Note: the PDK is modified. The flow below ran on ASAP7 with modified .lib files, in which the cells' delays, pin capacitances and power were randomly rescaled. The results are therefore not those of the original ASAP7. The other PDK files (.lef, .gds, wire RC) are unchanged.

--- config.mk ---
export PLATFORM = asap7
export DESIGN_NAME = stepper_move_ctrl_flat
export DESIGN_NICKNAME = d
export VERILOG_FILES = /design/src/rtl/stepper_move_ctrl_if.sv /design/src/rtl/stepper_move_ctrl.sv /design/src/flat_wrapper.sv
export SDC_FILE = /design/constraint.sdc
export NUM_CORES = 1
export LEC_CHECK = 0
export BUFFER_PORTS_ARGS = -buffer_cell BUFx2_ASAP7_75t_R
export CAP_MARGIN = 10
export CORE_MARGIN = 1.5
export CORE_UTILIZATION = 55
export CORNER = TC
export DETAILED_ROUTE_END_ITERATION = 10
export PLACE_DENSITY = 0.84
export SETUP_SLACK_MARGIN = 30.0
export SYNTH_ARGS = -nofsm -noshare
export SYNTH_HDL_FRONTEND = slang
export SYNTH_SLANG_ARGS = --single-unit
export TC_NLDM_LIB_FILES = /design/modified/asap7sc7p5t_AO_RVT_TT_nldm_211120.lib /design/modified/asap7sc7p5t_INVBUF_RVT_TT_nldm_220122.lib /design/modified/asap7sc7p5t_OA_RVT_TT_nldm_211120.lib /design/modified/asap7sc7p5t_SIMPLE_RVT_TT_nldm_211120.lib /design/modified/asap7sc7p5t_SEQ_RVT_TT_nldm_220123.lib
export TNS_END_PERCENT = 1
--- constraint.sdc ---
# times in ps, capacitances in fF
create_clock -name stepClk -period 780 [get_ports stepClk]
set_input_delay 156 -clock stepClk [delete_from_list [all_inputs] [get_ports stepClk]]
set_output_delay 156 -clock stepClk [all_outputs]
set_load 1 [all_outputs]
--- src/rtl/stepper_move_ctrl_if.sv ---
// Command/status bundle between the move sequencer and its user logic.
// Field names match the original flat port list.
interface stepper_move_ctrl_if #(
    parameter int unsigned CNT_W = 8,
    parameter int unsigned DIV_W = 8,
    parameter int unsigned POS_W = 16
);
    logic             start;
    logic             dir;
    logic [CNT_W-1:0] steps;
    logic [DIV_W-1:0] period;
    logic             abort;
    logic             step_en;
    logic             UpDown;
    logic             busy;
    logic             done;
    logic             aborted;
    logic [1:0]       phase;
    logic [POS_W-1:0] position;

    modport master (
        output start, dir, steps, period, abort,
        input  step_en, UpDown, busy, done, aborted, phase, position
    );

    modport slave (
        input  start, dir, steps, period, abort,
        output step_en, UpDown, busy, done, aborted, phase, position
    );
endinterface

--- src/rtl/stepper_move_ctrl.sv ---
// Move sequencer for the 2-bit up/down stepper phase counter: issues paced step
// strobes, mirrors the counter phase and tracks a signed absolute position.
module stepper_move_ctrl #(
    parameter int unsigned CNT_W = 8,
    parameter int unsigned DIV_W = 8,
    parameter int unsigned POS_W = 16
) (
    input logic                stepClk,
    input logic                reset,
    stepper_move_ctrl_if.slave bus
);

    typedef enum logic [1:0] {IDLE, RUN, DONE} state_t;

    state_t           state_q;
    logic [CNT_W-1:0] rem_q;
    logic [DIV_W-1:0] div_q;
    logic [DIV_W-1:0] per_q;
    logic             step_en_q;
    logic             updown_q;
    logic             done_q;
    logic             aborted_q;
    logic             abort_hit_q;
    logic [1:0]       phase_q, phase_d;
    logic [POS_W-1:0] pos_q, pos_d;
    logic [DIV_W-1:0] per_acc;

    always_comb begin
        per_acc = (bus.period == '0) ? DIV_W'(1) : bus.period;
    end

    // Phase/position follow the strobe one edge later, exactly as the counter does.
    always_comb begin
        phase_d = phase_q;
        pos_d   = pos_q;
        if (step_en_q) begin
            if (updown_q) begin
                phase_d = phase_q - 2'd1;
                pos_d   = pos_q - POS_W'(1);
            end else begin
                phase_d = phase_q + 2'd1;
                pos_d   = pos_q + POS_W'(1);
            end
        end
    end

    always_ff @(posedge stepClk) begin
        if (!reset) begin
            state_q     <= IDLE;
            rem_q       <= '0;
            div_q       <= '0;
            per_q       <= '0;
            step_en_q   <= 1'b0;
            updown_q    <= 1'b0;
            done_q      <= 1'b0;
            aborted_q   <= 1'b0;
            abort_hit_q <= 1'b0;
            phase_q     <= '0;
            pos_q       <= '0;
        end else begin
            phase_q   <= phase_d;
            pos_q     <= pos_d;
            done_q    <= 1'b0;
            step_en_q <= 1'b0;
            unique case (state_q)
                IDLE: begin
                    if (bus.start) begin
                        updown_q    <= bus.dir;
                        rem_q       <= bus.steps;
                        per_q       <= per_acc;
                        div_q       <= per_acc - DIV_W'(1);
                        aborted_q   <= 1'b0;
                        abort_hit_q <= 1'b0;
                        state_q     <= (bus.steps != '0) ? RUN : DONE;
                    end
                end
                RUN: begin
                    if (bus.abort) begin
                        abort_hit_q <= 1'b1;
                        state_q     <= DONE;
                    end else if (div_q != '0) begin
                        div_q <= div_q - DIV_W'(1);
                    end else begin
                        step_en_q <= 1'b1;
                        div_q     <= per_q - DIV_W'(1);
                        rem_q     <= rem_q - CNT_W'(1);
                        if (rem_q == CNT_W'(1)) begin
                            state_q <= DONE;
                        end
                    end
                end
                DONE: begin
                    done_q    <= 1'b1;
                    aborted_q <= abort_hit_q;
                    state_q   <= IDLE;
                end
                default: state_q <= IDLE;
            endcase
        end
    end

    assign bus.step_en  = step_en_q;
    assign bus.UpDown   = updown_q;
    assign bus.busy     = (state_q != IDLE);
    assign bus.done     = done_q;
    assign bus.aborted  = aborted_q;
    assign bus.phase    = phase_q;
    assign bus.position = pos_q;

endmodule

--- src/flat_wrapper.sv ---
// flat-port wrapper written by rule: the top's interface ports become plain ports
module stepper_move_ctrl_flat 
#(
    parameter int unsigned CNT_W = 8,
    parameter int unsigned DIV_W = 8,
    parameter int unsigned POS_W = 16
)
  (stepClk, reset, bus_start, bus_dir, bus_steps, bus_period, bus_abort, bus_step_en, bus_UpDown, bus_busy, bus_done, bus_aborted, bus_phase, bus_position);
  stepper_move_ctrl_if #(.CNT_W(CNT_W), .DIV_W(DIV_W), .POS_W(POS_W)) bus_i ();
  input logic stepClk;
  input logic reset;
  input wire logic [$bits(bus_i.start)-1:0] bus_start;
  input wire logic [$bits(bus_i.dir)-1:0] bus_dir;
  input wire logic [$bits(bus_i.steps)-1:0] bus_steps;
  input wire logic [$bits(bus_i.period)-1:0] bus_period;
  input wire logic [$bits(bus_i.abort)-1:0] bus_abort;
  output wire logic [$bits(bus_i.step_en)-1:0] bus_step_en;
  output wire logic [$bits(bus_i.UpDown)-1:0] bus_UpDown;
  output wire logic [$bits(bus_i.busy)-1:0] bus_busy;
  output wire logic [$bits(bus_i.done)-1:0] bus_done;
  output wire logic [$bits(bus_i.aborted)-1:0] bus_aborted;
  output wire logic [$bits(bus_i.phase)-1:0] bus_phase;
  output wire logic [$bits(bus_i.position)-1:0] bus_position;
  assign bus_i.start = bus_start;
  assign bus_i.dir = bus_dir;
  assign bus_i.steps = bus_steps;
  assign bus_i.period = bus_period;
  assign bus_i.abort = bus_abort;
  assign bus_step_en = bus_i.step_en;
  assign bus_UpDown = bus_i.UpDown;
  assign bus_busy = bus_i.busy;
  assign bus_done = bus_i.done;
  assign bus_aborted = bus_i.aborted;
  assign bus_phase = bus_i.phase;
  assign bus_position = bus_i.position;
  stepper_move_ctrl #(.CNT_W(CNT_W), .DIV_W(DIV_W), .POS_W(POS_W)) u_core (.stepClk(stepClk), .reset(reset), .bus(bus_i));
endmodule
--- asap7_excerpts/config.mk ---
# Some lines of asap7/config.mk
# A value set with ?= is a default, which the design's own settings replace.
export DONT_USE_CELLS          = *x1p*_ASAP7* *xp*_ASAP7*
export DONT_USE_CELLS          += SDF* ICG*
export IO_PLACER_H             ?= M4
export IO_PLACER_V             ?= M5
export PLACE_DENSITY ?= 0.60
export MIN_ROUTING_LAYER       ?= M2
export MIN_CLK_ROUTING_LAYER   ?= M4
export MAX_ROUTING_LAYER       ?= M7
--- asap7_excerpts/tech.lef ---
# Some lines of asap7/lef/asap7_tech_1x_201209.lef
LAYER M2
  TYPE ROUTING ;
  DIRECTION HORIZONTAL ;
  WIDTH 0.018 ;
  PITCH 0.045 0.036 ;
END M2
LAYER M3
  TYPE ROUTING ;
  DIRECTION VERTICAL ;
  PITCH 0.036 ;
  WIDTH 0.018 ;
END M3
LAYER M4
  TYPE ROUTING ;
  DIRECTION HORIZONTAL ;
  PITCH 0.048 ;
  WIDTH 0.024 ;
END M4
LAYER M5
  TYPE ROUTING ;
  DIRECTION VERTICAL ;
  PITCH 0.048 ;
  WIDTH 0.024 ;
END M5
LAYER M6
  TYPE ROUTING ;
  DIRECTION HORIZONTAL ;
  PITCH 0.064 ;
  WIDTH 0.032 ;
END M6
LAYER M7
  TYPE ROUTING ;
  DIRECTION VERTICAL ;
  PITCH 0.064 ;
  WIDTH 0.032 ;
  TYPE ROUTING ;
  DIRECTION VERTICAL ;
END M7
# Some lines of asap7/lef/asap7sc7p5t_28_R_1x_220121a.lef
SITE asap7sc7p5t
  CLASS CORE ;
  SIZE 0.054 BY 0.270 ;
END asap7sc7p5t
--- asap7_excerpts/setRC.tcl ---
# Some lines of asap7/setRC.tcl
# kohm/um and fF/um, for estimates until the routed wires are extracted.
set_layer_rc -layer M2 -resistance 4.62311E-02 -capacitance 1.84542E-01
set_layer_rc -layer M3 -resistance 3.63251E-02 -capacitance 1.53955E-01
set_layer_rc -layer M4 -resistance 2.03083E-02 -capacitance 1.89434E-01
set_layer_rc -layer M5 -resistance 1.93005E-02 -capacitance 1.71593E-01
set_layer_rc -layer M6 -resistance 1.18619E-02 -capacitance 1.76146E-01
set_layer_rc -layer M7 -resistance 1.25311E-02 -capacitance 1.47030E-01
set_wire_rc -signal -resistance 3.23151E-02 -capacitance 1.73323E-01
set_wire_rc -clock -resistance 5.13971E-02 -capacitance 1.44549E-01
--- asap7_excerpts/modified/cells.lib ---
/* modified .lib: these are not the original PDK's values */
/* An excerpt, not the whole library; the values are the modified ones that the flow read. It holds,
   for a selection of cell families, the type with the most instances after synthesis of the first
   run. Some cells of the worst setup path after layout of the first run are included. Some of that
   path's arcs have their delay table, with only the index points near the path's slews and loads.
   Further tables are examples, with their first few index points only. Units and nominal
   conditions, the same in each file, are given once. Everything else is left out. */
/* /design/modified/asap7sc7p5t_AO_RVT_TT_nldm_211120.lib (modified) */
library (asap7sc7p5t_AO_RVT_TT_nldm_211120) {
  delay_model : table_lookup;
  capacitive_load_unit (1,ff);
  leakage_power_unit : "1pW";
  time_unit : "1ps";
  voltage_unit : "1V";
  nom_voltage : 0.7;
  lu_table_template (delay_template_7x7_x1) {
    variable_1 : input_net_transition;
    variable_2 : total_output_net_capacitance;
  }
  cell (AO21x1_ASAP7_75t_R) {
    area : 0.08748;
    leakage_power () {
      value : 188.066;
    }
    pin (Y) {
      direction : output;
      function : "(A1 * A2) + (B)";
      timing () {
        related_pin : "A1";
        timing_sense : positive_unate;
        timing_type : combinational;
        cell_rise (delay_template_7x7_x1) {
          index_1 ("5, 10");
          index_2 ("0.72, 1.44");
          values ( \
            "11.6117, 13.8907", \
            "12.3832, 14.6612" \
          );
        }
      }
    }
    pin (A1) {
      direction : input;
      capacitance : 0.567145;
    }
    pin (A2) {
      direction : input;
      capacitance : 0.58142;
    }
    pin (B) {
      direction : input;
      capacitance : 0.582152;
    }
  }
}
/* /design/modified/asap7sc7p5t_INVBUF_RVT_TT_nldm_220122.lib (modified) */
library (asap7sc7p5t_INVBUF_RVT_TT_nldm_211120) {
  lu_table_template (delay_template_7x7_x1) {
    variable_1 : input_net_transition;
    variable_2 : total_output_net_capacitance;
  }
  power_lut_template (power_template_7x7_x1) {
    variable_1 : input_transition_time;
    variable_2 : total_output_net_capacitance;
  }
  cell (BUFx2_ASAP7_75t_R) {
    area : 0.0729;
    leakage_power () {
      value : 102.319;
    }
    pin (Y) {
      direction : output;
      function : "A";
      timing () {
        related_pin : "A";
        timing_sense : positive_unate;
        timing_type : combinational;
        cell_fall (delay_template_7x7_x1) {
          index_1 ("80, 160");
          index_2 ("1.44, 2.88");
          values ( \
            "38.7591, 42.1193", \
            "50.9284, 54.6528" \
          );
        }
      }
      internal_power () {
        related_pin : "A";
        rise_power (power_template_7x7_x1) {
          index_1 ("5, 10");
          index_2 ("1.44, 2.88, 5.76");
          values ( \
            "0.206814, 0.216704, 0.225635", \
            "0.202476, 0.211545, 0.221659" \
          );
        }
      }
    }
    pin (A) {
      direction : input;
      capacitance : 0.678534;
    }
  }
  cell (INVx1_ASAP7_75t_R) {
    area : 0.04374;
    leakage_power () {
      value : 52.182;
    }
    pin (Y) {
      direction : output;
      function : "!A";
    }
    pin (A) {
      direction : input;
      capacitance : 0.564134;
    }
  }
  cell (INVx2_ASAP7_75t_R) {
    area : 0.05832;
    pin (Y) {
      direction : output;
      function : "!A";
      timing () {
        related_pin : "A";
        timing_sense : negative_unate;
        timing_type : combinational;
        cell_fall (delay_template_7x7_x1) {
          index_1 ("160, 320");
          index_2 ("11.52, 23.04");
          values ( \
            "43.3232, 63.2799", \
            "58.3363, 85.6476" \
          );
        }
      }
    }
    pin (A) {
      direction : input;
      capacitance : 1.08546;
    }
  }
}
/* /design/modified/asap7sc7p5t_OA_RVT_TT_nldm_211120.lib (modified) */
library (asap7sc7p5t_OA_RVT_TT_nldm_211120) {
  lu_table_template (delay_template_7x7_x1) {
    variable_1 : input_net_transition;
    variable_2 : total_output_net_capacitance;
  }
  power_lut_template (power_template_7x7_x1) {
    variable_1 : input_transition_time;
    variable_2 : total_output_net_capacitance;
  }
  cell (OA21x2_ASAP7_75t_R) {
    area : 0.10206;
    leakage_power () {
      value : 168.931;
    }
    pin (Y) {
      direction : output;
      function : "(A1 * B) + (A2 * B)";
      timing () {
        related_pin : "A1";
        timing_sense : positive_unate;
        timing_type : combinational;
        cell_rise (delay_template_7x7_x1) {
          index_1 ("5, 10");
          index_2 ("1.44, 2.88, 5.76");
          values ( \
            "15.7762, 18.5345, 23.3221", \
            "16.9137, 19.6702, 24.4518" \
          );
        }
      }
      internal_power () {
        related_pin : "B";
        when : "(!A1 * A2)";
        rise_power (power_template_7x7_x1) {
          index_1 ("5, 10");
          index_2 ("1.44, 2.88");
          values ( \
            "0.139022, 0.14574", \
            "0.136058, 0.142574" \
          );
        }
      }
    }
    pin (A1) {
      direction : input;
      capacitance : 0.504762;
    }
    pin (A2) {
      direction : input;
      capacitance : 0.532251;
    }
    pin (B) {
      direction : input;
      capacitance : 0.521115;
    }
  }
}
/* /design/modified/asap7sc7p5t_SIMPLE_RVT_TT_nldm_211120.lib (modified) */
library (asap7sc7p5t_SIMPLE_RVT_TT_nldm_211120) {
  lu_table_template (delay_template_7x7_x1) {
    variable_1 : input_net_transition;
    variable_2 : total_output_net_capacitance;
  }
  cell (AND3x1_ASAP7_75t_R) {
    area : 0.08748;
    leakage_power () {
      value : 161.216;
    }
    pin (Y) {
      direction : output;
      function : "(A * B * C)";
      timing () {
        related_pin : "A";
        timing_sense : positive_unate;
        timing_type : combinational;
        cell_rise (delay_template_7x7_x1) {
          index_1 ("5, 10, 20");
          index_2 ("0.72, 1.44, 2.88");
          values ( \
            "23.2174, 27.2267, 34.0835", \
            "24.5909, 28.6504, 35.4284", \
            "27.629, 31.5718, 38.4165" \
          );
        }
      }
    }
    pin (A) {
      direction : input;
      capacitance : 0.548472;
    }
    pin (B) {
      direction : input;
      capacitance : 0.514304;
    }
    pin (C) {
      direction : input;
      capacitance : 0.51363;
    }
  }
  cell (FAx1_ASAP7_75t_R) {
    area : 0.20412;
    leakage_power () {
      value : 280.089;
    }
    pin (CON) {
      direction : output;
      function : "(!A * !B) + (!A * !CI) + (!B * !CI)";
      timing () {
        related_pin : "A";
        timing_sense : negative_unate;
        timing_type : combinational;
        cell_rise (delay_template_7x7_x1) {
          index_1 ("5, 10, 20");
          index_2 ("0.72, 1.44, 2.88");
          values ( \
            "13.9891, 18.0927, 26.2552", \
            "15.1543, 19.2972, 27.4496", \
            "17.2394, 21.377, 29.5619" \
          );
        }
      }
    }
    pin (SN) {
      direction : output;
      function : "(A * B * !CI) + (A * !B * CI) + (!A * B * CI) + (!A * !B * !CI)";
    }
    pin (A) {
      direction : input;
      capacitance : 1.69907;
    }
    pin (B) {
      direction : input;
      capacitance : 1.85694;
    }
    pin (CI) {
      direction : input;
      capacitance : 1.38985;
    }
  }
  cell (NAND2x1_ASAP7_75t_R) {
    area : 0.08748;
    leakage_power () {
      value : 135.029;
    }
    pin (Y) {
      direction : output;
      function : "(!A) + (!B)";
      timing () {
        related_pin : "A";
        timing_sense : negative_unate;
        timing_type : combinational;
        cell_rise (delay_template_7x7_x1) {
          index_1 ("5, 10, 20");
          index_2 ("0.72, 1.44, 2.88");
          values ( \
            "10.4809, 13.4747, 19.314", \
            "12.2134, 15.3055, 21.1254", \
            "15.9082, 18.942, 24.834" \
          );
        }
      }
    }
    pin (A) {
      direction : input;
      capacitance : 1.27734;
    }
    pin (B) {
      direction : input;
      capacitance : 1.27753;
    }
  }
  cell (NOR2x1_ASAP7_75t_R) {
    area : 0.08748;
    leakage_power () {
      value : 109.144;
    }
    pin (Y) {
      direction : output;
      function : "(!A * !B)";
      timing () {
        related_pin : "A";
        timing_sense : negative_unate;
        timing_type : combinational;
        cell_rise (delay_template_7x7_x1) {
          index_1 ("5, 10");
          index_2 ("0.72, 1.44");
          values ( \
            "10.4457, 13.6034", \
            "12.138, 15.3206" \
          );
        }
      }
    }
    pin (A) {
      direction : input;
      capacitance : 1.24169;
    }
    pin (B) {
      direction : input;
      capacitance : 1.2613;
    }
  }
  cell (OR3x1_ASAP7_75t_R) {
    area : 0.08748;
    leakage_power () {
      value : 149.168;
    }
    pin (Y) {
      direction : output;
      function : "(A) + (B) + (C)";
      timing () {
        related_pin : "A";
        timing_sense : positive_unate;
        timing_type : combinational;
        cell_rise (delay_template_7x7_x1) {
          index_1 ("5, 10, 20");
          index_2 ("0.72, 1.44, 2.88");
          values ( \
            "15.3004, 18.8197, 25.5078", \
            "17.2275, 20.7401, 27.4388", \
            "20.5337, 24.0549, 30.7609" \
          );
        }
      }
    }
    pin (A) {
      direction : input;
      capacitance : 0.780792;
    }
    pin (B) {
      direction : input;
      capacitance : 0.730042;
    }
    pin (C) {
      direction : input;
      capacitance : 0.730419;
    }
  }
  cell (XNOR2x2_ASAP7_75t_R) {
    area : 0.16038;
    leakage_power () {
      value : 290.941;
    }
    pin (Y) {
      direction : output;
      function : "(A * B) + (!A * !B)";
      timing () {
        related_pin : "A";
        timing_sense : positive_unate;
        timing_type : combinational;
        when : "B";
        cell_rise (delay_template_7x7_x1) {
          index_1 ("5, 10");
          index_2 ("1.44, 2.88, 5.76");
          values ( \
            "18.769, 21.9366, 27.3763", \
            "19.7586, 22.9258, 28.3665" \
          );
        }
      }
    }
    pin (A) {
      direction : input;
      capacitance : 0.953202;
    }
    pin (B) {
      direction : input;
      capacitance : 0.921541;
    }
  }
}
/* /design/modified/asap7sc7p5t_SEQ_RVT_TT_nldm_220123.lib (modified) */
library (asap7sc7p5t_SEQ_RVT_TT_nldm_220123) {
  lu_table_template (delay_template_7x7) {
    variable_1 : input_net_transition;
    variable_2 : total_output_net_capacitance;
  }
  power_lut_template (passive_power_template_7x1) {
    variable_1 : input_transition_time;
  }
  cell (DFFHQNx1_ASAP7_75t_R) {
    area : 0.2916;
    leakage_power () {
      value : 192.979;
    }
    pin (QN) {
      direction : output;
      function : "IQN";
      timing () {
        related_pin : "CLK";
        timing_sense : non_unate;
        timing_type : rising_edge;
        cell_rise (delay_template_7x7) {
          index_1 ("40, 80, 160");
          index_2 ("23.04, 46.08");
          values ( \
            "154.209, 245.897", \
            "161.718, 253.403", \
            "171.966, 263.656" \
          );
        }
      }
    }
    pin (CLK) {
      direction : input;
      capacitance : 0.446252;
      internal_power () {
        when : "(!D * !QN)";
        fall_power (passive_power_template_7x1) {
          index_1 ("5, 10, 20");
          values ( \
            "0.424639, 0.4221, 0.417734" \
          );
        }
      }
    }
    pin (D) {
      direction : input;
      capacitance : 0.525293;
    }
    ff (IQN,IQNN) {
      clocked_on : "CLK";
      next_state : "!D";
    }
  }
}
# results with the modified .lib
Yosys cells after proc, flatten, opt, wreduce, memory -nomap -nowiden
Index checks and enable logic that the tools add are counted.
Operators by class
  $add $sub $neg: 8
  $mul: 0
  div/mod/pow operators: 0
  magnitude comparators: 0
  eq/ne operators: 9
  shift-type cells: 0
  muxes and demuxes: 23
  bitwise logic cells: 2
  reductions and logical operators: 14
Operators with widths (number)
  2-to-1 mux 8 bit: 7
  one-hot mux 8 bit (2 select lines): 2
  subtractor 8 x 1 -> 8 bit (second input constant): 4
  adder 16 x 1 -> 16 bit (second input constant): 1
  2-to-1 mux 16 bit: 1
  nonzero test 8 bit: 2
  subtractor 16 x 1 -> 16 bit (second input constant): 1
  2-to-1 mux 2 bit: 6
  AND reduction 3 bit: 3
  equality test 8 x 1 -> 1 bit (second input constant): 1
  logical NOT 8 bit: 1
  != test 2 bit (second input constant): 4
  nonzero test 2 bit: 3
  2-to-1 mux 1 bit: 4
  one-hot mux 1 bit (2 select lines): 2
  one-hot mux 2 bit (2 select lines): 1
  AND reduction 2 bit: 2
  AND reduction 4 bit: 1
  != test 3 x 2 -> 1 bit (second input constant): 1
  != test 3 bit (second input constant): 1
  OR reduction 3 bit: 1
  adder 2 x 1 -> 2 bit (second input constant): 1
  equality test 2 x 1 -> 1 bit (second input constant): 1
  equality test 2 bit (second input constant): 1
  other kinds (3): 4
Storage, ports and cells
  flip-flop bits (word level): 49
  latch bits: 0
  memory bits (writable): 0
  bits in read-only memories: 0
  input port bits: 21
  memories kept: 0

Depth between registers and ports, before layout
Gate-level depths: netlist of the first run.
  depth in word-level cells: 5
  depth in mapped cells: 10

Least setup slack after synthesis of the first run
No wires, ideal clock.
  kind: in2reg
  start point: in bus_period[7]
  end point: reg u_core.div_q[7]
  setup time: 20.5 ps
  data arrival time: 334.6 ps
  data required time: 759.5 ps
  slack: 424.9 ps
  stages: 7
  buffers on the path: 1
  cell sequence: OR4x1 OAI21x1 OA22x2 BUFx2 OR4x2 OR3x1 AND3x1
Between the ends
  cells in the longest elaborated chain, start to end: 5
RTL lines
  start: declaration: RTL line flat_wrapper.sv:15  | input wire logic [$bits(bus_i.period)-1:0] bus_period;
  logical NOT 8 bit: RTL line stepper_move_ctrl.sv:29  | per_acc = (bus.period == '0) ? DIV_W'(1) : bus.period;
  2-to-1 mux 8 bit (*): RTL line stepper_move_ctrl.sv:29
  subtractor 8 x 1 -> 8 bit (*): RTL line stepper_move_ctrl.sv:71  | div_q <= per_acc - DIV_W'(1);
  2-to-1 mux 8 bit (*): RTL line stepper_move_ctrl.sv:67  | if (bus.start) begin
  one-hot mux 8 bit (2 select lines) (*): RTL line stepper_move_ctrl.sv:65  | unique case (state_q)
  end signal: assignment: RTL line stepper_move_ctrl.sv:71
  end signal: assignment: RTL line stepper_move_ctrl.sv:82  | div_q <= div_q - DIV_W'(1);
  end signal: assignment: RTL line stepper_move_ctrl.sv:85  | div_q <= per_q - DIV_W'(1);
  end: declaration: RTL line stepper_move_ctrl.sv:17  | logic [DIV_W-1:0] div_q;
Mark *: on every way between the ends. The rest lies on a longest branch, timed or not. The select of a mux whose other input is x is not followed.
A chain may end at the register's enable or synchronous reset.

Worst setup path in the final report of the first run
  start point: reg u_core.updown_q, in the netlist u_core.bus.UpDown
  end point: out bus_UpDown
RTL lines
  start: declaration: RTL line stepper_move_ctrl.sv:20  | logic updown_q;
  start signal: assignment: RTL line stepper_move_ctrl.sv:68  | updown_q <= bus.dir;
  end: declaration: RTL line flat_wrapper.sv:18  | output wire logic [$bits(bus_i.UpDown)-1:0] bus_UpDown;
No word-level cell between the ends.

Cells and area after synthesis of the first run, for the excerpt's cell types
Cells by type
  INVx1: number 51, area 2.231 sq um
  DFFHQNx1: number 49, area 14.288 sq um
  BUFx2: number 42, area 3.062 sq um
  AO21x1: number 31, area 2.712 sq um
  OA21x2: number 27, area 2.756 sq um
  AND3x1: number 25, area 2.187 sq um
  OR3x1: number 22, area 1.925 sq um
  NAND2x1: number 18, area 1.575 sq um
  XNOR2x2: number 14, area 2.245 sq um
  NOR2x1: number 5, area 0.437 sq um
  INVx2: number 2, area 0.117 sq um
  FAx1: number 1, area 0.204 sq um
  other types (24): number 139, area 15.688 sq um
  total: number 426, area 49.426 sq um

Slew, load and delay along the final worst setup path of the first run
Extracted parasitics: loads include the wires, and delays are computed at the effective capacitance, not at the whole load.
Launch
  kind: reg2out
  launch clock arrival: 57.5 ps
Arc by arc
  DFFHQNx1: arc CLK -> QN, edges rise -> rise, wire delay to the input 0.0 ps, input slew 42.2 ps, output load 23.28 fF, cell delay 153.5 ps, arrival at the output 211.0 ps
  INVx2: arc A -> Y, edges rise -> fall, wire delay to the input 0.6 ps, input slew 223.3 ps, output load 16.80 fF, cell delay 57.2 ps, arrival at the output 268.8 ps
  BUFx2: arc A -> Y, edges fall -> fall, wire delay to the input 5.6 ps, input slew 81.8 ps, output load 1.23 fF, cell delay 38.5 ps, arrival at the output 312.9 ps
At the end point
  data arrival time: 313.0 ps
  data required time: 624.0 ps
  slack: 311.0 ps

# results with the modified .lib
==> impl_metrics.tcl, run 1 <==
set metrics [dict create \
    ys_types 36 \
    wire_per_inst_um 1.93 \
    cp-start-kind "flop" \
    tightest_slew_ps 224 \
    grt_first_pass_wirelength_um 1560 \
    m2Wirelength_um 368 \
    synth_comb_area_leader "simple AND/OR/NAND/NOR gates" \
    cp.arrival_ps 313 \
    avgSynthCellArea_um2 0.116 \
    yosys.area_share.simple_pct 28.4 \
    routabilityCongestion 0.589 \
    ios 44 \
    cts_tree "built" \
    yosysWarnings 1 \
    max_clock_freq_mhz 2130 \
    synth_adder_area_share_pct 0.413 \
    nets 453 \
    synth_ff_type "DFFHQNx1" \
    startpoint "u_core.bus.UpDown" \
    core_um2 86.8 \
    crit_required_ps 624 \
    first_pass_iters 4 \
    power.density_mw_per_mm2 3130 \
    cts_setup_buffers 0 \
    fp.dieH_um 12.5 \
    ys_seq_elements 49 \
    synth_compound_area_share_pct 25.2 \
    ir_drop_mv 1.21 \
    final_common_cell "INVx1" \
    syn-instance-count 426 \
    cts_buffer_depth 2 \
    setup_viol 0 \
    leakage_nw 54.4 \
    drtIter0Drc 113 \
    ctsResizeCount 0 \
    min_from "u_core.per_q[3]" \
    worstSkewPairLatency_ps 60 \
    min_path_cells 2 \
    portBuffers 43 \
    grt_pass1_vias 3425 \
    r2r_start "u_core.bus.UpDown" \
    rows 34 \
    drive_gt1_share_pct 35.2 \
    maxSlewViolCount 0 \
    max_stage_delay_ps 154 \
    r2r_slack_ps 346 \
    outcome "complete, no violations" \
    finalSetupTns_ps 0 \
    endpoint_kind "output pin" \
    cp.buffers_inverters 2 \
    worst_r2r_path_depth 8 \
    fin_crit_sh_pct 60.1 \
    critPathKind "flop to output pin" \
    cap_violations 0 \
    layout_common_cells "52 x INVx1, 49 x DFFHQNx1, 48 x BUFx2, 31 x AO21x1, 27 x OA21x2" \
    cts_buffers 5 \
    cp_slowest_cell "DFFHQNx1" \
    cts_sinks 49 \
    dpl.cell_count 492 \
    die_w_um 12.5 \
    final_cells 500 \
    root_buffer "BUFx2" \
    synth_xor_area_share_pct 5.55 \
    place_area_um2 51.2 \
    vias 3749 \
    multi_input_area_um2 29.5 \
    postRouteAntennaNets 0 \
    fillers 457 \
    finalWirelength_um 966 \
    stdcell_area_um2 51.9 \
    grt_usage_pct 7.52 \
    grt_overflow_total 0 \
    dp_hpwl_um 711 \
    syn_nets 448 \
    dieArea_um2 156 \
    hold_viol 0 \
    syn_area_um2 49.4 \
    path_delay_family "flip-flops" \
    crit_path_cell_trace "INVx2 > BUFx2" \
    rsz0062_at_grt "false" \
    htreeDepth 2 \
    ys_async_sr_fraction_pct 0 \
    diodes 0 \
    hp-class "flop to flop" \
    relSlewSlack_pct 30.1 \
    holdBufCountCts 0 \
    drc 0 \
    initial_core_util_pct 57.0 \
    seq_area_frac_synth_pct 28.9 \
    path_clk_slew_ps 45 \
    area.sequential_um2 14.3 \
    wl_m4_um 96 \
    clock_skew_ps 7.37 \
    area_growth_pct 4.93 \
    finalCriticalPeriod_ps 469 \
    grt_max_degree 48 \
    crit_cells 2 \
    cp_max_fo 26 \
    vias_per_cell 7.50 \
    wl_m3_um 466 \
]
## cell families (layout without fill, tap and decap cells)
logic type | after synthesis | after routing
AO/OA/AOI/OAI | 113 | 113
buffers and inverters | 98 | 104
XOR/XNOR | 17 | 17
AND/OR/NAND/NOR | 148 | 148
flip-flops | 49 | 49
adder cells (fa/ha/maj) | 1 | 1
## metal layers
metal / track usage, % / vias up / share of wire [%]
M1: - / 1489 / -
M2: 17.3 / 1994 / 38
M3: 15.1 / 231 / 48
M4: 2.03 / 35 / 9.9
M5: 1.98 / 0 / 3.6
M6: 0 / 0 / 0
M7: 0 / - / 0
## final timing paths
| path | endpoint |
|---|---|
| hold reg to reg | u_core.per_q[3] |
| setup reg to reg | u_core.bus.position[14] |
| hold / removal | u_core.per_q[3] |
| setup / recovery | bus_UpDown |
## sequential cells by signal, indices dropped and copies added (netlist names)
signal	cells
u_core.per_q	8
u_core.bus.position	16
u_core.div_q	8
u_core.bus.aborted	1
u_core.bus.step_en	1
u_core.abort_hit_q	1
u_core.bus.done	1
u_core.rem_q	8
u_core.bus.phase	2
u_core.state_q	2
u_core.bus.UpDown	1
## power by group
| part | internal, W | total [W] | switching [W] |
|---|---|---|---|
| combinational | 0.0000268 | 0.0000565 | 0.0000297 |
| clock | 0.0000135 | 0.0000372 | 0.0000237 |
| sequential | 0.0000609 | 0.0000687 | 0.00000782 |
## synthesized netlist by cell type, types with 7 or more instances
master,n,area share [%]
AND2x2,20,3.5
AND3x1,25,4.4
AND4x1,9,1.9
AND5x1,10,2.4
AO21x1,31,5.5
AOI21x1,9,2.1
BUFx2,42,6.2
DFFHQNx1,49,29
INVx1,51,4.5
NAND2x1,18,3.2
OA211x2,17,4.0
OA21x2,27,5.6
OAI21x1,11,2.6
OR2x2,13,2.3
OR3x1,22,3.9
OR4x1,13,2.7
OR5x1,7,1.7
XNOR2x2,14,4.5
## through the flow
stage          setup WS [ps]  util (%)  hold WS [ps]  power [W]
2_1_floorplan            425         -          60.4   0.000124
3_3_place_gp             364      59.0          63.2   0.000126
3_5_place_dp             356      59.0          63.8   0.000127
4_1_cts                  313      59.8          62.7   0.000162
5_1_grt                  298      59.8          63.7   0.000168
6_report                 311      59.8          62.7   0.000162
## worst min-delay path: stages, from the launching register on
cell	delay [ps]
DFFHQNx1	55
INVx1	7
OA211x2	22
## area by class of cell
type	count	share of cell area, %
well taps	68	3.82
clock inverters	1	0.0843
clock buffers	7	1.15
inverters	53	4.53
flip-flops and latches	49	27.6
multi-input cells	279	56.8
repair buffers	43	6.04
No activity file was read; power rests on OpenSTA's default activity.
==> run 2, diff against run 1 <==
--- a/config.mk
+++ b/config.mk
@@ -8,10 +8,10 @@
 export BUFFER_PORTS_ARGS = -buffer_cell BUFx2_ASAP7_75t_R
 export CAP_MARGIN = 10
 export CORE_MARGIN = 1.5
-export CORE_UTILIZATION = 55
+export CORE_UTILIZATION = 54
 export CORNER = TC
 export DETAILED_ROUTE_END_ITERATION = 10
-export PLACE_DENSITY = 0.84
+export PLACE_DENSITY = 0.86
 export SETUP_SLACK_MARGIN = 30.0
 export SYNTH_ARGS = -nofsm -noshare
 export SYNTH_HDL_FRONTEND = slang
==> constraint.sdc (replaced) <==
# times in ps, capacitances in fF
create_clock -name stepClk -period 400 [get_ports stepClk]
set_input_delay 80 -clock stepClk [delete_from_list [all_inputs] [get_ports stepClk]]
set_output_delay 80 -clock stepClk [all_outputs]
set_load 1 [all_outputs]
# results with the modified .lib
==> run 2 against run 1 <==
Against the previous run:
- hold slack worse by 21 ps
- clock power up 92%
- die area is 1.4% higher
- utilization rose by 0.36 points
- sequential share of layout area shrank 0.32 points
- critical endpoint is now bus_step_en
- largest cell class unchanged
==> impl_metrics.tcl, run 2 (synthesized netlist as in run 1, its figures left out) <==
set metrics [dict create \
    dieArea_um2 158 \
    cp_max_fo 14 \
    largest_register_ffs 16 \
    cp.arrival_ps 250 \
    ctsResizeCount 0 \
    grt_overflow_total 0 \
    root_buffer "BUFx2" \
    rsz0062_at_grt "false" \
    wire_per_inst_um 1.91 \
    grt_max_degree 48 \
    vias 3757 \
    clock_skew_ps 8.77 \
    die_w_um 12.6 \
    grt_pass1_vias 3443 \
    postRouteAntennaNets 0 \
    hp-class "input pin to flop" \
    path_clk_slew_ps 50 \
    outcome "complete, no violations" \
    max_clock_freq_mhz 3030 \
    core_um2 87.2 \
    endpoint_kind "output pin" \
    htreeDepth 2 \
    leakage_nw 55.3 \
    cp-start-kind "flop" \
    wl_m3_um 482 \
    area_growth_pct 6.17 \
    hold_viol 0 \
    fp.dieH_um 12.6 \
    relSlewSlack_pct 52.7 \
    cap_violations 0 \
    crit_required_ps 320 \
    power.density_mw_per_mm2 6050 \
    vias_per_cell 7.41 \
    dp_hpwl_um 713 \
    ios 44 \
    cts_buffer_depth 2 \
    nets 460 \
    cts_buffers 5 \
    grt_usage_pct 7.15 \
    rows 34 \
    finalSetupTns_ps 0 \
    wl_m4_um 101 \
    first_pass_iters 4 \
    dpl.cell_count 499 \
    drtIter0Drc 120 \
    final_common_cell "INVx1" \
    fin_crit_sh_pct 82.5 \
    finalWirelength_um 970 \
    cts_sinks 49 \
    worstSkewPairLatency_ps 62 \
    finalCriticalPeriod_ps 330 \
    tightest_slew_ps 151 \
    critPathKind "flop to output pin" \
    drive_gt1_share_pct 36.2 \
    ir_drop_mv 2.05 \
    drc 0 \
    cts_tree "built" \
    routabilityCongestion 0.556 \
    cts_setup_buffers 0 \
    crit_path_cell_trace "INVx1 > BUFx2" \
    m2Wirelength_um 363 \
    initial_core_util_pct 56.7 \
    setup_viol 0 \
    diodes 0 \
    holdBufCountCts 0 \
    fillers 468 \
    maxSlewViolCount 0 \
    portBuffers 43 \
    grt_first_pass_wirelength_um 1570 \
    final_cells 507 \
    max_stage_delay_ps 116 \
    layout_common_cells "52 x INVx1, 49 x DFFHQNx1, 48 x BUFx2, 31 x AO21x1, 27 x OA21x2" \
    cp_slowest_cell "DFFHQNx1" \
]
## run 2: per-stage QoR
| step | hold WS, ps | utilization (%) | instance area [um^2] | total power, W | setup WS (ps) |
|---|---|---|---|---|---|
| 3_5_place_dp | 63.2 | 59.4 | 51.8 | 0.000250 | 74.4 |
| 2_1_floorplan | 60.4 | - | 49.4 | 0.000243 | 62.3 |
| 6_report | 41.4 | 60.1 | 52.5 | 0.000318 | 70.1 |
| 3_3_place_gp | 63.2 | 59.4 | 51.8 | 0.000248 | 76.5 |
| 5_1_grt | 38.4 | 60.1 | 52.5 | 0.000328 | 58.9 |
| 4_1_cts | 41.8 | 60.1 | 52.5 | 0.000317 | 71.8 |
## run 2: worst paths after layout
| kind | startpoint | end | slack [ps] | depth (start not counted) |
|---|---|---|---|---|
| worst min register to register | u_core.per_q[3] | u_core.per_q[3] | 62 | 2 |
| worst min-delay path | bus_start | u_core.state_q[0] | 41 | 3 |
| worst max register to register | u_core.bus.position[4] | u_core.bus.position[13] | 71 | 6 |
| worst max-delay path | u_core.bus.step_en | bus_step_en | 70 | 2 |
## run 2: power by group
part	total, W	leakage (nW)	switching, W	internal (W)
logic	0.000118	45.6	0.0000639	0.0000541
clock network	0.0000714	0.541	0.0000491	0.0000223
registers	0.000128	9.17	0.00000949	0.000119
total	0.000318	55.3	0.000123	0.000195
## run 2: worst max-delay path: cells and delay by family, from the launching register on
kind | cells | cell delay [ps]
DFF | 1 | 116
buffers and inverters | 2 | 74
## run 2: layout make-up
| cell class | count | area (um^2) | area share, % |
|---|---|---|---|
| clock buffers | 6 | 0.481 | 0.917 |
| clock inverters | 2 | 0.160 | 0.306 |
| inverters | 53 | 2.35 | 4.47 |
| multi-input cells | 279 | 29.5 | 56.2 |
| flip-flops and latches | 49 | 14.3 | 27.2 |
| well taps | 68 | 1.98 | 3.78 |
| repair buffers | 50 | 3.75 | 7.14 |
## run 2: per-layer routing
| layer | up-vias | share of wire [%] | track usage, % |
|---|---|---|---|
| M4 | 38 | 10 | 2.31 |
| M6 | 0 | 0 | 0 |
| M2 | 1958 | 37 | 16.2 |
| M5 | 0 | 2.4 | 1.66 |
| M3 | 258 | 50 | 14.4 |
| M1 | 1503 | - | - |
| M7 | - | 0 | 0 |
==> run 3, diff against run 2 <==
==> constraint.sdc (replaced) <==
# times in ps, capacitances in fF
create_clock -name stepClk -period 270 [get_ports stepClk]
set_input_delay 54 -clock stepClk [delete_from_list [all_inputs] [get_ports stepClk]]
set_output_delay 54 -clock stepClk [all_outputs]
set_load 1 [all_outputs]
# results with the modified .lib
==> run 3 against run 2 <==
Against the previous run:
- the run now ends with negative setup slack unresolved
- via count grew 9.3%
- global-route usage grew 0.72 points
- sequential power grew 48%
- clock skew shrank 0.37 ps
- flip-flop and latch count is the same
- clock power grew 48%
- design area grew 13%
- register-to-register slack lost 100 ps
- setup slack lost 100 ps
- sequential share of layout area shrank 3.2 points
- largest cell class unchanged
- highest routed layer unchanged
==> impl_metrics.tcl, run 3 (synthesized netlist as in run 1, its figures left out) <==
set metrics [dict create \
    cap_violations 0 \
    place_area_um2 57.1 \
    path_delay_family "simple AND/OR/NAND/NOR gates" \
    max_stage_delay_ps 74 \
    busiest_layer "M2" \
    first_pass_iters 4 \
    vias 4107 \
    power.density_mw_per_mm2 8690 \
    area.sequential_um2 14.3 \
    area_growth_pct 20.3 \
    hold_viol 0 \
    grt.m2_usage_pct 18.3 \
    finalCriticalPeriod_ps 301 \
    cp.buffers_inverters 0 \
    worst_slack_ps -31.4 \
    rows 34 \
    cp.arrival_ps 351 \
    ios 44 \
    largest_register_ffs 16 \
    leakage_nw 66.5 \
    portBuffers 43 \
    multi_input_area_um2 29.8 \
    tightest_slew_ps 150 \
    min_path_cells 3 \
    routabilityCongestion 0.561 \
    postRouteAntennaNets 0 \
    diodes 0 \
    path_clk_slew_ps 51 \
    stdcell_area_um2 59.5 \
    layout_common_cells "59 x BUFx3, 47 x DFFHQNx1, 43 x INVx1, 37 x BUFx2" \
    endpoint_kind "flop" \
    maxSlewViolCount 0 \
    core_um2 87.2 \
    hp-class "input pin to flop" \
    worst_r2r_path_depth 6 \
    grtUsagem3_pct 16.2 \
    grt_overflow_total 0 \
    dieArea_um2 158 \
    critPathKind "flop to flop" \
    drc 0 \
    wire_per_inst_um 1.87 \
    final_cells 565 \
    final_common_cell "BUFx3" \
    grt_usage_pct 7.87 \
    cts_tree "built" \
    htreeDepth 2 \
    whs_ps 16.4 \
    dp_hpwl_um 789 \
    path_common_cell "OR5x1" \
    ir_drop_mv 3.33 \
    crit_path_cell_trace "OR5x1 > OR4x1 > OR5x1 > OA21x2 > XNOR2x1 > AND2x4" \
    total_power_w 0.000517 \
    vias_per_cell 7.27 \
    grt_first_pass_wirelength_um 1740 \
    drive_gt1_share_pct 47.7 \
    fin_crit_sh_pct 112 \
    cts_buffers 5 \
    max_clock_freq_mhz 3320 \
    drtIter0Drc 128 \
    crit_required_ps 320 \
    cts_buffer_depth 2 \
    nets 518 \
    die_w_um 12.6 \
    cp-start-kind "flop" \
    root_buffer "BUFx2" \
    cp_max_fo 5 \
    cp_slowest_cell "DFFHQNx1" \
    fillers 431 \
    cts_sinks 49 \
    grt_max_degree 48 \
    clock_skew_ps 8.40 \
    startpoint "u_core.bus.position[1]" \
    dpl.cell_count 554 \
    crit_cells 6 \
    grt_pass1_vias 3751 \
    fp.dieH_um 12.6 \
    rsz0062_at_grt "true" \
    r2r_start "u_core.bus.position[1]" \
    outcome "complete, but fails checks" \
    grtUsagem4_pct 2.04 \
    worstSkewPairLatency_ps 63 \
    holdBufCountCts 0 \
    relSlewSlack_pct 53.3 \
    min_from "bus_steps[0]" \
    finalWirelength_um 1060 \
    failed_checks "negative setup slack" \
    setup_viol 16 \
    initial_core_util_pct 56.7 \
]
## run 3: cell type report
cell class,instances,share of cell area [%]
clock buffers,5,0.613
flip-flops and latches,49,24.1
clock inverters,3,0.858
inverters,53,4.24
repair buffers,108,16.8
well taps,68,3.33
multi-input cells,279,50.1
## run 3: path summary, 6_finish.rpt
| check | to | slack (ps) |
|---|---|---|
| setup reg to reg | u_core.bus.position[13] | -31 |
| hold / removal | u_core.rem_q[0] | 16 |
| setup / recovery | u_core.bus.position[13] | -31 |
| hold reg to reg | u_core.per_q[4] | 63 |
## run 3: metal layers
metal  routed length, um  part of all wire [%]
M7                     0                     0
M6                     0                     0
M5                    17                   1.6
M4                   123                    12
M3                   524                    50
M2                   392                    37
## run 3: repair_timing
item | CTS | global route
resized for setup | 36 | 9
setup buffers | 3 | 0
pin swaps | 25 | 10
setup endpoints to repair | 38 | 50
## run 3: worst min-delay path, cell delays in order
cell and delay [ps]:
BUFx2 16, AND3x1 15, OA21x2 16
## run 3: stage by stage
| stage | setup slack (ps) | TNS (ps) | util [%] |
|---|---|---|---|
| after floorplan | -36.5 | -235 | - |
| after global placement | -24.1 | -182 | 65.4 |
| after detailed placement | -30.3 | -297 | 65.4 |
| after CTS | -30.4 | -214 | 67.9 |
| after global routing | -39.2 | -393 | 68.2 |
| final | -31.4 | -251 | 68.2 |
## run 3: power breakdown
group          internal (W)  switching [W]  leakage, nW
combinational      0.000114       0.000107         56.6
sequential         0.000176      0.0000137         9.26
clock             0.0000281      0.0000775        0.636
total              0.000318       0.000198         66.5
